**src/rtl/cp0_exc_unit.sv**
```systemverilog
// Coprocessor-0 exception responder: SR/Cause/EPC/PRId, same-cycle Req, eret support.
// Optional Count/Compare timer interrupt enabled by defining CP0_COUNT_EN.
module cp0_exc_unit #(
  parameter logic [31:0] PRID_VALUE = 32'h0000_0007
) (
  input  logic        clk,
  input  logic        reset_n,
  input  logic [4:0]  A1,
  input  logic [4:0]  A2,
  input  logic [31:0] CP0In,
  input  logic        en,
  input  logic [31:0] VPC,
  input  logic        BDIn,
  input  logic [4:0]  ExcCodeIn,
  input  logic [5:0]  HWInt,
  input  logic        EXLClr,
  output logic [31:0] CP0Out,
  output logic [31:0] EPCOut,
  output logic        Req
);

  logic [5:0]  r_sr_im;
  logic        r_sr_exl;
  logic        r_sr_ie;
  logic        r_cause_bd;
  logic [5:0]  r_cause_ip;
  logic [4:0]  r_cause_exc;
  logic [31:0] r_epc;

  logic [5:0]  w_hwint;
  logic        w_ti;
  logic        w_int_req;
  logic        w_exc_req;
  logic        w_wr;
  logic [31:0] w_victim;

  // A taken exception discards any mtc0 in the same cycle.
  assign w_wr = en & ~Req;

`ifdef CP0_COUNT_EN
  logic [31:0] r_count;
  logic [31:0] r_compare;
  logic        r_ti;

  always_ff @(posedge clk or negedge reset_n) begin
    if (!reset_n) begin
      r_count   <= 32'd0;
      r_compare <= 32'd0;
      r_ti      <= 1'b0;
    end else begin
      if (w_wr && A2 == 5'd9) r_count <= CP0In;
      else                    r_count <= r_count + 32'd1;
      if (w_wr && A2 == 5'd11) begin
        r_compare <= CP0In;
        r_ti      <= 1'b0;
      end else if (r_count == r_compare) begin
        r_ti <= 1'b1;
      end
    end
  end

  assign w_ti = r_ti;
`else
  assign w_ti = 1'b0;
`endif

  // Timer interrupt shares hardware line 5.
  assign w_hwint   = HWInt | {w_ti, 5'b0};
  assign w_int_req = (|(w_hwint & r_sr_im)) & r_sr_ie & ~r_sr_exl;
  assign w_exc_req = (ExcCodeIn != 5'd0) & ~r_sr_exl;
  assign Req       = w_int_req | w_exc_req;
  assign w_victim  = BDIn ? (VPC - 32'd4) : VPC;

  always_ff @(posedge clk or negedge reset_n) begin
    if (!reset_n) begin
      r_sr_im     <= 6'd0;
      r_sr_exl    <= 1'b0;
      r_sr_ie     <= 1'b0;
      r_cause_bd  <= 1'b0;
      r_cause_ip  <= 6'd0;
      r_cause_exc <= 5'd0;
      r_epc       <= 32'd0;
    end else begin
      r_cause_ip <= w_hwint;
      if (Req) begin
        r_sr_exl    <= 1'b1;
        r_cause_exc <= w_int_req ? 5'd0 : ExcCodeIn;
        r_cause_bd  <= BDIn;
        r_epc       <= {w_victim[31:2], 2'b00};
      end else begin
        if (w_wr && A2 == 5'd12) begin
          r_sr_im  <= CP0In[15:10];
          r_sr_exl <= CP0In[1];
          r_sr_ie  <= CP0In[0];
        end
        // eret overrides an mtc0 SR write for the EXL bit only.
        if (EXLClr) r_sr_exl <= 1'b0;
        if (w_wr && A2 == 5'd14) r_epc <= {CP0In[31:2], 2'b00};
      end
    end
  end

  always_comb begin
    CP0Out = 32'd0;
    case (A1)
      5'd12: CP0Out = {16'd0, r_sr_im, 8'd0, r_sr_exl, r_sr_ie};
      5'd13: CP0Out = {r_cause_bd, w_ti, 14'd0, r_cause_ip, 3'd0, r_cause_exc, 2'd0};
      5'd14: CP0Out = r_epc;
      5'd15: CP0Out = PRID_VALUE;
`ifdef CP0_COUNT_EN
      5'd9:  CP0Out = r_count;
      5'd11: CP0Out = r_compare;
`endif
      default: CP0Out = 32'd0;
    endcase
  end

  assign EPCOut = r_epc;

endmodule

```
**config.mk**
```make
export PLATFORM = asap7
export DESIGN_NAME = cp0_exc_unit
export DESIGN_NICKNAME = d
export VERILOG_FILES = /design/src/rtl/cp0_exc_unit.sv
export SDC_FILE = /design/constraint.sdc
export NUM_CORES = 1
export LEC_CHECK = 0
export ABC_CLOCK_PERIOD_IN_PS = 340
export BUFFER_PORTS_ARGS = -buffer_cell BUFx2_ASAP7_75t_R
export CAP_MARGIN = 0
export CORE_UTILIZATION = 40
export CORNER = TC
export DETAILED_ROUTE_END_ITERATION = 7
export HOLD_SLACK_MARGIN = 10.0
export PLACE_DENSITY_LB_ADDON = 0.25
export SYNTH_ARGS = -nofsm -noshare
export SYNTH_HDL_FRONTEND = slang
export SYNTH_SLANG_ARGS = --single-unit
```
**constraint.sdc**
```tcl
# times in ps, capacitances in fF
create_clock -name clk -period 340 [get_ports clk]
set_input_delay 34 -clock clk [delete_from_list [all_inputs] [get_ports clk]]
set_output_delay 34 -clock clk [all_outputs]
set_load 2 [all_outputs]
```
==> results of run 1 <==
==> cells by family (layout without fill, tap and decap cells) <==
group | after synthesis | in the layout | share of synthesized area, %
XOR/XNOR | 26 | 26 | 7.90
AO/OA/AOI/OAI | 93 | 93 | 20.8
other | 2 | 52 | 0.164
AND/OR/NAND/NOR | 154 | 154 | 27.5
flip-flops | 50 | 50 | 35.6
buffers and inverters | 77 | 263 | 8.12
==> cell usage in the layout, fill, tap and decap left out, types with 9 or more instances in the layout <==
| cell | count |
|---|---|
| AND2x2 | 11 |
| AND3x1 | 21 |
| AND4x1 | 25 |
| AO21x1 | 23 |
| AO221x1 | 10 |
| AOI21x1 | 9 |
| BUFx2 | 201 |
| DFFASRHQNx1 | 50 |
| INVx1 | 47 |
| NAND2x1 | 24 |
| NOR2x1 | 10 |
| OA211x2 | 14 |
| OAI21x1 | 10 |
| OR2x2 | 9 |
| OR3x1 | 18 |
| OR4x1 | 19 |
| OR5x1 | 14 |
| TIEHIx1 | 50 |
| XNOR2x2 | 15 |
==> how the worst min path moves through the flow <==
stage | slack, ps | to | start
floorplan | 13 | EPCOut[10] | reset_n
global placement | 42 | r_cause_ip[2] | HWInt[2]
detailed placement | 42 | r_cause_ip[2] | HWInt[2]
CTS | 10 | EPCOut[7] | CP0In[7]
global route | 10 | EPCOut[13] | VPC[13]
finish | 7 | EPCOut[24] | reset_n
==> state kept, by name, summed over array words and instances (netlist names) <==
register / count
r_sr_exl: 1
r_cause_exc: 5
r_cause_bd: 1
r_sr_ie: 1
r_sr_im: 6
EPCOut: 30
r_cause_ip: 6
==> per-stage QoR <==
stage / cell area, um^2 / hold slack [ps] / cells
after global placement: 67.4 / 42.1 / 664
final: 72.0 / 7.28 / 722
after CTS: 71.7 / 10.4 / 717
after global routing: 72.0 / 10.4 / 722
after detailed placement: 67.4 / 42.3 / 664
after floorplan: 55.5 / 12.8 / 452
==> synthesized netlist by cell type <==
library cell  count  area (um^2)
AND3x1           21         1.84
OR5x1            14         1.63
NOR2x1           10        0.875
BUFx2            28         2.04
BUFx3             1       0.0875
AO22x1            4        0.525
OR4x1            19         1.94
OAI21x1          10         1.17
XNOR2x1           3        0.525
NAND2x1          24         2.10
AND5x1            2        0.233
DFFASRHQNx1      50         19.0
AO21x1           23         2.01
TIELOx1           1       0.0437
OA21x2            5        0.510
AOI22x1           3        0.437
OAI22x1           8         1.17
OA22x2            6        0.875
INVx1            47         2.06
AND2x2           11        0.962
XOR2x2            8         1.28
AO221x1          10         1.46
TIEHIx1           1       0.0437
OR3x1            18         1.57
NAND3x1           1        0.160
AO31x2            1        0.233
XNOR2x2          15         2.41
AOI21x1           9         1.05
BUFx6f            1        0.146
AND4x1           25         2.55
OA211x2          14         1.63
OR2x2             9        0.787
==> per-layer routing <==
metal	vias to the layer above	share of wire [%]	track usage [%]
M5	0	6.2	3.95
M6	0	0	0
M4	102	10	2.89
M2	2593	35	21.6
M3	370	48	20.0
M7	-	0	0
M1	1864	-	-
==> power by group through the flow <==
stage          combinational [mW]  clock (mW)  sequential (mW)
2_1_floorplan               0.318           0            0.319
3_3_place_gp                0.433           0            0.327
3_5_place_dp                0.438           0            0.327
4_1_cts                     0.450       0.106            0.322
5_1_grt                     0.472       0.110            0.327
6_report                    0.449       0.106            0.322
==> cell type report <==
cell class / instances / area, um^2 / area share (%)
well taps: 84 / 2.45 / 3.40
tie cells: 52 / 2.27 / 3.16
repair buffers: 208 / 15.4 / 21.4
inverters: 47 / 2.06 / 2.85
multi-input cells: 273 / 29.9 / 41.6
flip-flops and latches: 50 / 19.0 / 26.3
clock buffers: 8 / 0.962 / 1.34
==> what timing repair did <==
action	4_1_cts	5_1_grt
endpoints found under the hold margin	34	5
hold buffers	45	5
setup buffers	0	0
==> impl_metrics.env, run 1 <==
export IMPL_fillerInstances=706
export IMPL_slowest_delay_ps=83
export IMPL_fmax_ghz=3.09
export IMPL_post_route_util_pct=55.2
export IMPL_p_leak_nw=52.5
export IMPL_p_sw_share_pct=39.0
export IMPL_setup_viol=0
export IMPL_die_h_um=13.5
export IMPL_ys_types=32
export IMPL_pwr_share_seq_pct=36.8
export IMPL_gp_congestion=0.571
export IMPL_cts_sinks=50
export IMPL_seq_area_frac_synth_pct=35.6
export IMPL_grt_pass1_wl_um=2310
export IMPL_clkTransAtPathRegs_ps=28
export IMPL_drtPass1Iterations=3
export IMPL_postRouteAntennaNets=0
export IMPL_hold_violations=0
export IMPL_final_max_slew_viol_count=0
export IMPL_grt_use_total_pct=9.89
export IMPL_numPortBuffers=150
export IMPL_clkPwrFrac_pct=12.0
export IMPL_cp_top_family="flip-flops"
export IMPL_skew_ps=4.20
export IMPL_drt_initial_drc_count=129
export IMPL_routedWlPerCell_um=2.08
export IMPL_slowest_stage="DFFASRHQNx1"
export IMPL_wl_m4_um=155
export IMPL_coreArea_um2=130
export IMPL_p_switching_mw=0.342
export IMPL_critPathArrivalTime_ps=290
export IMPL_cp_required_ps=306
export IMPL_timing_critical_path_to="Req"
export IMPL_drv_cap=0
export IMPL_wl_m2_um=527
export IMPL_critPathLaunch="r_sr_exl"
export IMPL_worstPathCellList="NAND2x1 > AO31x2 > NAND2x1 > BUFx3 > BUFx2"
export IMPL_grt_overflow_total=0
export IMPL_p_total_mw=0.877
export IMPL_pre_cts_ws_ps=29.2
export IMPL_synthCells=402
export IMPL_worst_r2r_path_depth=6
export IMPL_nets=727
export IMPL_h_tree_depth=2
export IMPL_r2r_start="r_sr_exl"
export IMPL_clk_latency_ps=59
export IMPL_hpwl_um=1160
export IMPL_num_antenna_cells=0
export IMPL_io_pins=155
export IMPL_fin_tns_setup_ps=0
export IMPL_cp_end_kind="output pin"
export IMPL_rows=42
export IMPL_die_w_um=13.5
export IMPL_drive_above_1_share_pct=44.7
export IMPL_rsz0062_at_grt="false"
export IMPL_dieArea_um2=183
export IMPL_crit_cells=5
export IMPL_finalCriticalPeriod_ps=324
export IMPL_layout_setup_ws_ps=16.1
export IMPL_ys_warn_count=1
export IMPL_critPathBufInv=2
export IMPL_startpoint_type="flip-flop"
export IMPL_r2r_end="EPCOut[26]"
export IMPL_r2r_slack_ps=62
export IMPL_fin_crit_sh_pct=95.3
export IMPL_grt_pass1_vias=4710
export IMPL_clock_root_buffer="BUFx4"
export IMPL_relSlewSlack_pct=24.8
export IMPL_routed_wl_um=1510
export IMPL_wl_m3_um=728
export IMPL_worstPathMaxFanout=15
export IMPL_cts_made_buffers=5
export IMPL_path_common_cell="NAND2x1"
export IMPL_ys_seq_elements=50
export IMPL_synth_area_per_cell_um2=0.133
export IMPL_p_int_mw=0.535
export IMPL_post_cts_resized=0
export IMPL_irDropWorstVdd_mv=3.93
export IMPL_cts_tree="done"
export IMPL_area_growth_pct=35.1
export IMPL_grt_max_degree=51
export IMPL_cts_max_path_buffers=2
export IMPL_vias=4929
export IMPL_path_class="reg -> out"
export IMPL_post_route_drc_count=0
export IMPL_synth_area_um2=53.3
export IMPL_start_util_pct=40.9
export IMPL_worstMarginPinSlew_ps=241
export IMPL_status="complete, no violations"
export IMPL_combinationalPowerShare_pct=51.2
export IMPL_p_per_area_nw_per_um2=12200
export IMPL_via_per_inst=6.83
export IMPL_min_path_type="in -> async"
Power figures use the tool's default switching activity.
==> run 2: changes to the inputs <==
- ABC_CLOCK_PERIOD_IN_PS: 340 -> 285
- CORE_UTILIZATION: 40 -> 47
- HOLD_SLACK_MARGIN: 10.0 -> 2.0
- clock period: 340 -> 285 ps (I/O delays scaled with it)
==> run 2 against run 1 <==
Net effect:
- total power increased by 21%
- critical path depth rose by 1
- die area decreased by 13%
- final cell count up 2.4%
- via count is 4.5% higher
- combinational power increased by 26%
==> impl_metrics.env, run 2 (synthesis results as in run 1) <==
export IMPL_post_route_drc_count=0
export IMPL_fillerInstances=609
export IMPL_worst_r2r_path_depth=7
export IMPL_wl_m2_um=512
export IMPL_grt_use_total_pct=10.9
export IMPL_p_int_mw=0.648
export IMPL_critPathLaunch="r_sr_im[1]"
export IMPL_irDropWorstVdd_mv=6.01
export IMPL_numPortBuffers=150
export IMPL_critPathArrivalTime_ps=245
export IMPL_setup_viol=0
export IMPL_gp_congestion=0.556
export IMPL_fmax_ghz=3.66
export IMPL_via_per_inst=6.97
export IMPL_hold_violations=0
export IMPL_finalCriticalPeriod_ps=273
export IMPL_grt_pass1_vias=4716
export IMPL_cts_max_path_buffers=2
export IMPL_final_common_cell="BUFx2"
export IMPL_r2r_start="r_sr_im[1]"
export IMPL_skew_ps=5.08
export IMPL_grt_max_degree=51
export IMPL_start_util_pct=47.8
export IMPL_die_h_um=12.6
export IMPL_status="complete, no violations"
export IMPL_wl_m4_um=160
export IMPL_fin_tns_setup_ps=0
export IMPL_area_growth_pct=38.8
export IMPL_h_tree_depth=2
export IMPL_vias=5149
export IMPL_clock_root_buffer="BUFx2"
export IMPL_nets=750
export IMPL_final_max_slew_viol_count=0
export IMPL_cp_required_ps=257
export IMPL_min_path_type="in -> async"
export IMPL_cts_sinks=50
export IMPL_clkTransAtPathRegs_ps=42
export IMPL_drtPass1Iterations=4
export IMPL_rows=39
export IMPL_dp_cells=668
export IMPL_worstPathMaxFanout=2
export IMPL_largest_reg_flops=30
export IMPL_path_class="reg -> out"
export IMPL_cts_tree="done"
export IMPL_hpwl_um=1110
export IMPL_die_w_um=12.6
export IMPL_grt_overflow_total=0
export IMPL_io_pins=155
export IMPL_placed_area_um2=68.2
export IMPL_routedWlPerCell_um=1.97
export IMPL_num_antenna_cells=0
export IMPL_startpoint_type="flip-flop"
export IMPL_pwr_share_seq_pct=35.6
export IMPL_drt_initial_drc_count=149
export IMPL_p_sw_share_pct=39.1
export IMPL_cp_end_kind="output pin"
export IMPL_coreArea_um2=111
export IMPL_p_per_area_nw_per_um2=14400
export IMPL_routed_wl_um=1460
export IMPL_relSlewSlack_pct=26.7
export IMPL_final_cell_mix="212 x BUFx2, 50 x DFFASRHQNx1, 50 x TIEHIx1"
export IMPL_postRouteAntennaNets=0
export IMPL_fin_crit_sh_pct=95.8
export IMPL_drv_cap=0
export IMPL_p_leak_nw=55.9
export IMPL_final_cell_area_um2=74.0
export IMPL_dieArea_um2=160
export IMPL_p_switching_mw=0.415
export IMPL_combinationalPowerShare_pct=53.3
export IMPL_grt_pass1_wl_um=2290
export IMPL_drive_above_1_share_pct=47.2
export IMPL_clk_latency_ps=57
export IMPL_clkPwrFrac_pct=11.0
export IMPL_cts_made_buffers=5
export IMPL_wl_m3_um=697
export IMPL_final_cells=739
export IMPL_worstMarginPinSlew_ps=234
[run 2: cell count changes in the layout (fill, tap and decap cells not counted), moves of 2 or more]
cell / before / now
BUFx4: 5 / 0
BUFx3: 6 / 19
NAND2x2: 0 / 2
NAND2x1: 24 / 22
BUFx6f: 2 / 5
BUFx2: 201 / 212
BUFx8: 1 / 3
[run 2: worst max-delay path, cell delays in order (launching register included)]
cell	delay [ps]
DFFASRHQNx1	69
INVx1	19
AOI22x1	17
AO31x2	28
NAND2x2	15
BUFx6f	18
BUFx2	20
[run 2: timing repair]
action                     in CTS  in global routing
setup buffers                   5                  1
pin swaps                       1                  0
resized for setup               2                  4
hold buffers                   56                  1
setup endpoints to repair       1                  5
hold endpoints to repair       41                  1
[run 2: final cells by class]
class / count / area, um^2 / area share, %
clock buffers: 8 / 0.889 / 1.20
inverters: 47 / 2.07 / 2.80
multi-input cells: 273 / 30.1 / 40.6
flip-flops and latches: 50 / 19.0 / 25.6
well taps: 78 / 2.27 / 3.07
tie cells: 52 / 2.27 / 3.07
repair buffers: 231 / 17.5 / 23.6
[run 2: path summary, 6_finish.rpt]
path	to	slack, ps
max	Req	12
min	r_cause_ip[3]	5
max reg2reg	r_sr_im[4]	13
min reg2reg	r_cause_bd	57
max in group asynchronous	r_cause_exc[1]	227
min in group clk	EPCOut[3]	6
[run 2: metrics by stage]
stage	utilization [%]	power, mW	worst slack (ps)	hold WS, ps
global route	66.4	1.10	-0.603	4.00
finish	66.4	1.06	11.9	4.96
floorplan	-	0.759	24.3	7.34
global placement	61.2	0.910	13.1	36.1
CTS	66.1	1.06	8.22	2.90
detailed placement	61.2	0.916	11.2	36.5
[run 2: power groups by stage]
stage / Combinational, mW / Clock, mW / Sequential (mW)
3_3_place_gp: 0.525 / 0 / 0.385
4_1_cts: 0.560 / 0.117 / 0.378
5_1_grt: 0.592 / 0.124 / 0.384
3_5_place_dp: 0.530 / 0 / 0.387
6_report: 0.567 / 0.117 / 0.379
2_1_floorplan: 0.379 / 0 / 0.380
[run 2: metal layers]
layer	up-vias	GRT usage, %	share of wire (%)
M1	1909	-	-
M2	2721	24.7	35
M3	423	21.3	48
M4	96	3.09	11
M5	0	4.23	5.9
M6	0	0	0
M7	-	0	0
==> run 3: changes to the inputs <==
- PLACE_DENSITY: not set -> 0.9
- PLACE_DENSITY_LB_ADDON: 0.25 -> not set
==> run 3 against run 2 <==
Net effect:
- register-to-register slack lost 5 ps
- critical path depth unchanged
- design area decreased by 0.53%
- routed wire length up 2.5%
- utilization fell by 0.35 points
- clock power fell by 27%
- critical path type unchanged
- largest cell class unchanged
==> impl_metrics.env, run 3 (synthesis results as in run 1) <==
export IMPL_vias=5112
export IMPL_die_h_um=12.6
export IMPL_drtPass1Iterations=4
export IMPL_hold_violations=0
export IMPL_setup_viol=0
export IMPL_io_pins=155
export IMPL_die_w_um=12.6
export IMPL_cts_made_buffers=5
export IMPL_cp_end_kind="output pin"
export IMPL_drv_cap=0
export IMPL_nets=748
export IMPL_drt_initial_drc_count=146
export IMPL_slowest_stage="DFFASRHQNx1"
export IMPL_startpoint_type="flip-flop"
export IMPL_multi_input_area_um2=30.2
export IMPL_cp_required_ps=257
export IMPL_grt_max_degree=51
export IMPL_wl_m4_um=183
export IMPL_worstMarginPinSlew_ps=231
export IMPL_fmax_ghz=3.60
export IMPL_area_growth_pct=38.1
export IMPL_status="complete, no violations"
export IMPL_coreArea_um2=111
export IMPL_p_sw_share_pct=40.0
export IMPL_worstPathMaxFanout=3
export IMPL_r2r_end="EPCOut[28]"
export IMPL_grt_use_total_pct=10.9
export IMPL_post_route_drc_count=0
export IMPL_finalCriticalPeriod_ps=278
export IMPL_p_leak_nw=55.0
export IMPL_final_cell_area_um2=73.6
export IMPL_p_int_mw=0.626
export IMPL_worst_r2r_path_depth=7
export IMPL_grt_pass1_vias=4792
export IMPL_fin_crit_sh_pct=97.6
export IMPL_pwr_share_seq_pct=36.6
export IMPL_r2r_slack_ps=8
export IMPL_cts_tree="done"
export IMPL_clkPwrFrac_pct=8.2
export IMPL_grt_pass1_wl_um=2300
export IMPL_seq_area_um2=19.0
export IMPL_combinationalPowerShare_pct=55.2
export IMPL_cp_top_family="flip-flops"
export IMPL_hold_ws_ps=3.86
export IMPL_final_cell_mix="212 x BUFx2, 50 x DFFASRHQNx1, 50 x TIEHIx1"
export IMPL_cts_sinks=50
export IMPL_relSlewSlack_pct=27.7
export IMPL_worstPathCellList="INVx1 > AOI22x1 > AO31x2 > NAND2x2 > BUFx6f > BUFx2"
export IMPL_fillerInstances=548
export IMPL_r2r_start="r_sr_im[4]"
export IMPL_skew_ps=6.27
export IMPL_drive_above_1_share_pct=47.1
export IMPL_critPathArrivalTime_ps=250
export IMPL_irDropWorstVdd_mv=5.09
export IMPL_critPathBufInv=3
export IMPL_routed_wl_um=1490
export IMPL_numPortBuffers=150
export IMPL_num_antenna_cells=0
export IMPL_via_per_inst=6.95
export IMPL_min_path_type="in -> async"
export IMPL_routedWlPerCell_um=2.03
export IMPL_cts_max_path_buffers=2
export IMPL_h_tree_depth=2
export IMPL_path_class="reg -> out"
export IMPL_fin_tns_setup_ps=0
export IMPL_largest_reg_flops=30
export IMPL_clock_root_buffer="BUFx2"
export IMPL_rows=39
export IMPL_grt_overflow_total=0
export IMPL_clk_latency_ps=57
export IMPL_postRouteAntennaNets=0
export IMPL_p_per_area_nw_per_um2=14200
export IMPL_final_common_cell="BUFx2"
export IMPL_wl_m3_um=753
export IMPL_slowest_delay_ps=69
export IMPL_gp_congestion=0.586
export IMPL_clkTransAtPathRegs_ps=40
export IMPL_dieArea_um2=160
export IMPL_final_max_slew_viol_count=0
export IMPL_placed_area_um2=68.3
export IMPL_wl_m2_um=463
export IMPL_start_util_pct=47.8
export IMPL_hpwl_um=1150
export IMPL_p_switching_mw=0.417
[run 3: cell count changes in the layout (fill, tap and decap cells not counted), sizes merged]
cell / delta
BUF: -3
[run 3: power by group through the flow]
stage	clock network [mW]	logic (mW)	registers [mW]
global route	0.0909	0.600	0.387
finish	0.0852	0.576	0.382
floorplan	0	0.379	0.380
global placement	0	0.527	0.387
CTS	0.0848	0.557	0.380
detailed placement	0	0.534	0.388
[run 3: worst register-to-register path, delay by kind of cell, from the launching register on]
family / cells / stage delay, ps
compound gates: 3 / 73
simple gates: 1 / 35
buf+inv: 3 / 83
flops: 1 / 67
[run 3: timing repair]
action / 4_1_cts / 5_1_grt
hold buffers: 42 / 12
pin swaps: 0 / 3
gates resized for setup: 2 / 5
endpoints found under the setup margin: 1 / 12
setup buffers: 2 / 3
hold endpoints to repair: 33 / 10
gates cloned: 1 / 0
[run 3: worst max-delay path by stage]
| stage | cells after the start | start | endpoint | slack (ps) |
|---|---|---|---|---|
| after floorplan | 6 | VPC[6] | EPCOut[14] | 24 |
| after global placement | 7 | VPC[5] | EPCOut[19] | 14 |
| after detailed placement | 6 | VPC[13] | EPCOut[28] | 6 |
| after CTS | 6 | r_sr_im[5] | Req | 1 |
| after global routing | 6 | r_sr_im[2] | Req | -2 |
| final | 6 | r_sr_im[2] | Req | 7 |
[run 3: through the flow]
step                total power, mW  utilization [%]  std cells  setup slack, ps
global route                   1.08             66.1        736            -1.84
global placement              0.914             61.3        669             14.1
detailed placement            0.922             61.3        669             5.66
CTS                            1.02             64.8        721             1.35
finish                         1.04             66.1        736             6.85
floorplan                     0.759                -        452             24.3
[run 3: layer usage]
metal | part of all wire (%) | vias to the layer above | track usage, %
M2 | 31 | 2656 | 23.1
M5 | 6.2 | 0 | 4.59
M4 | 12 | 106 | 2.75
M1 | - | 1906 | -
M7 | 0 | - | 0
M6 | 0 | 0 | 0
M3 | 50 | 444 | 22.7
[run 3: cell type report]
| type | count | area share, % |
|---|---|---|
| sequential | 50 | 25.7 |
| clock buffer | 7 | 0.693 |
| inverter | 47 | 2.81 |
| tap | 78 | 3.09 |
| tie | 52 | 3.09 |
| timing repair buffer | 229 | 23.5 |
| multi-input combinational | 273 | 41.0 |
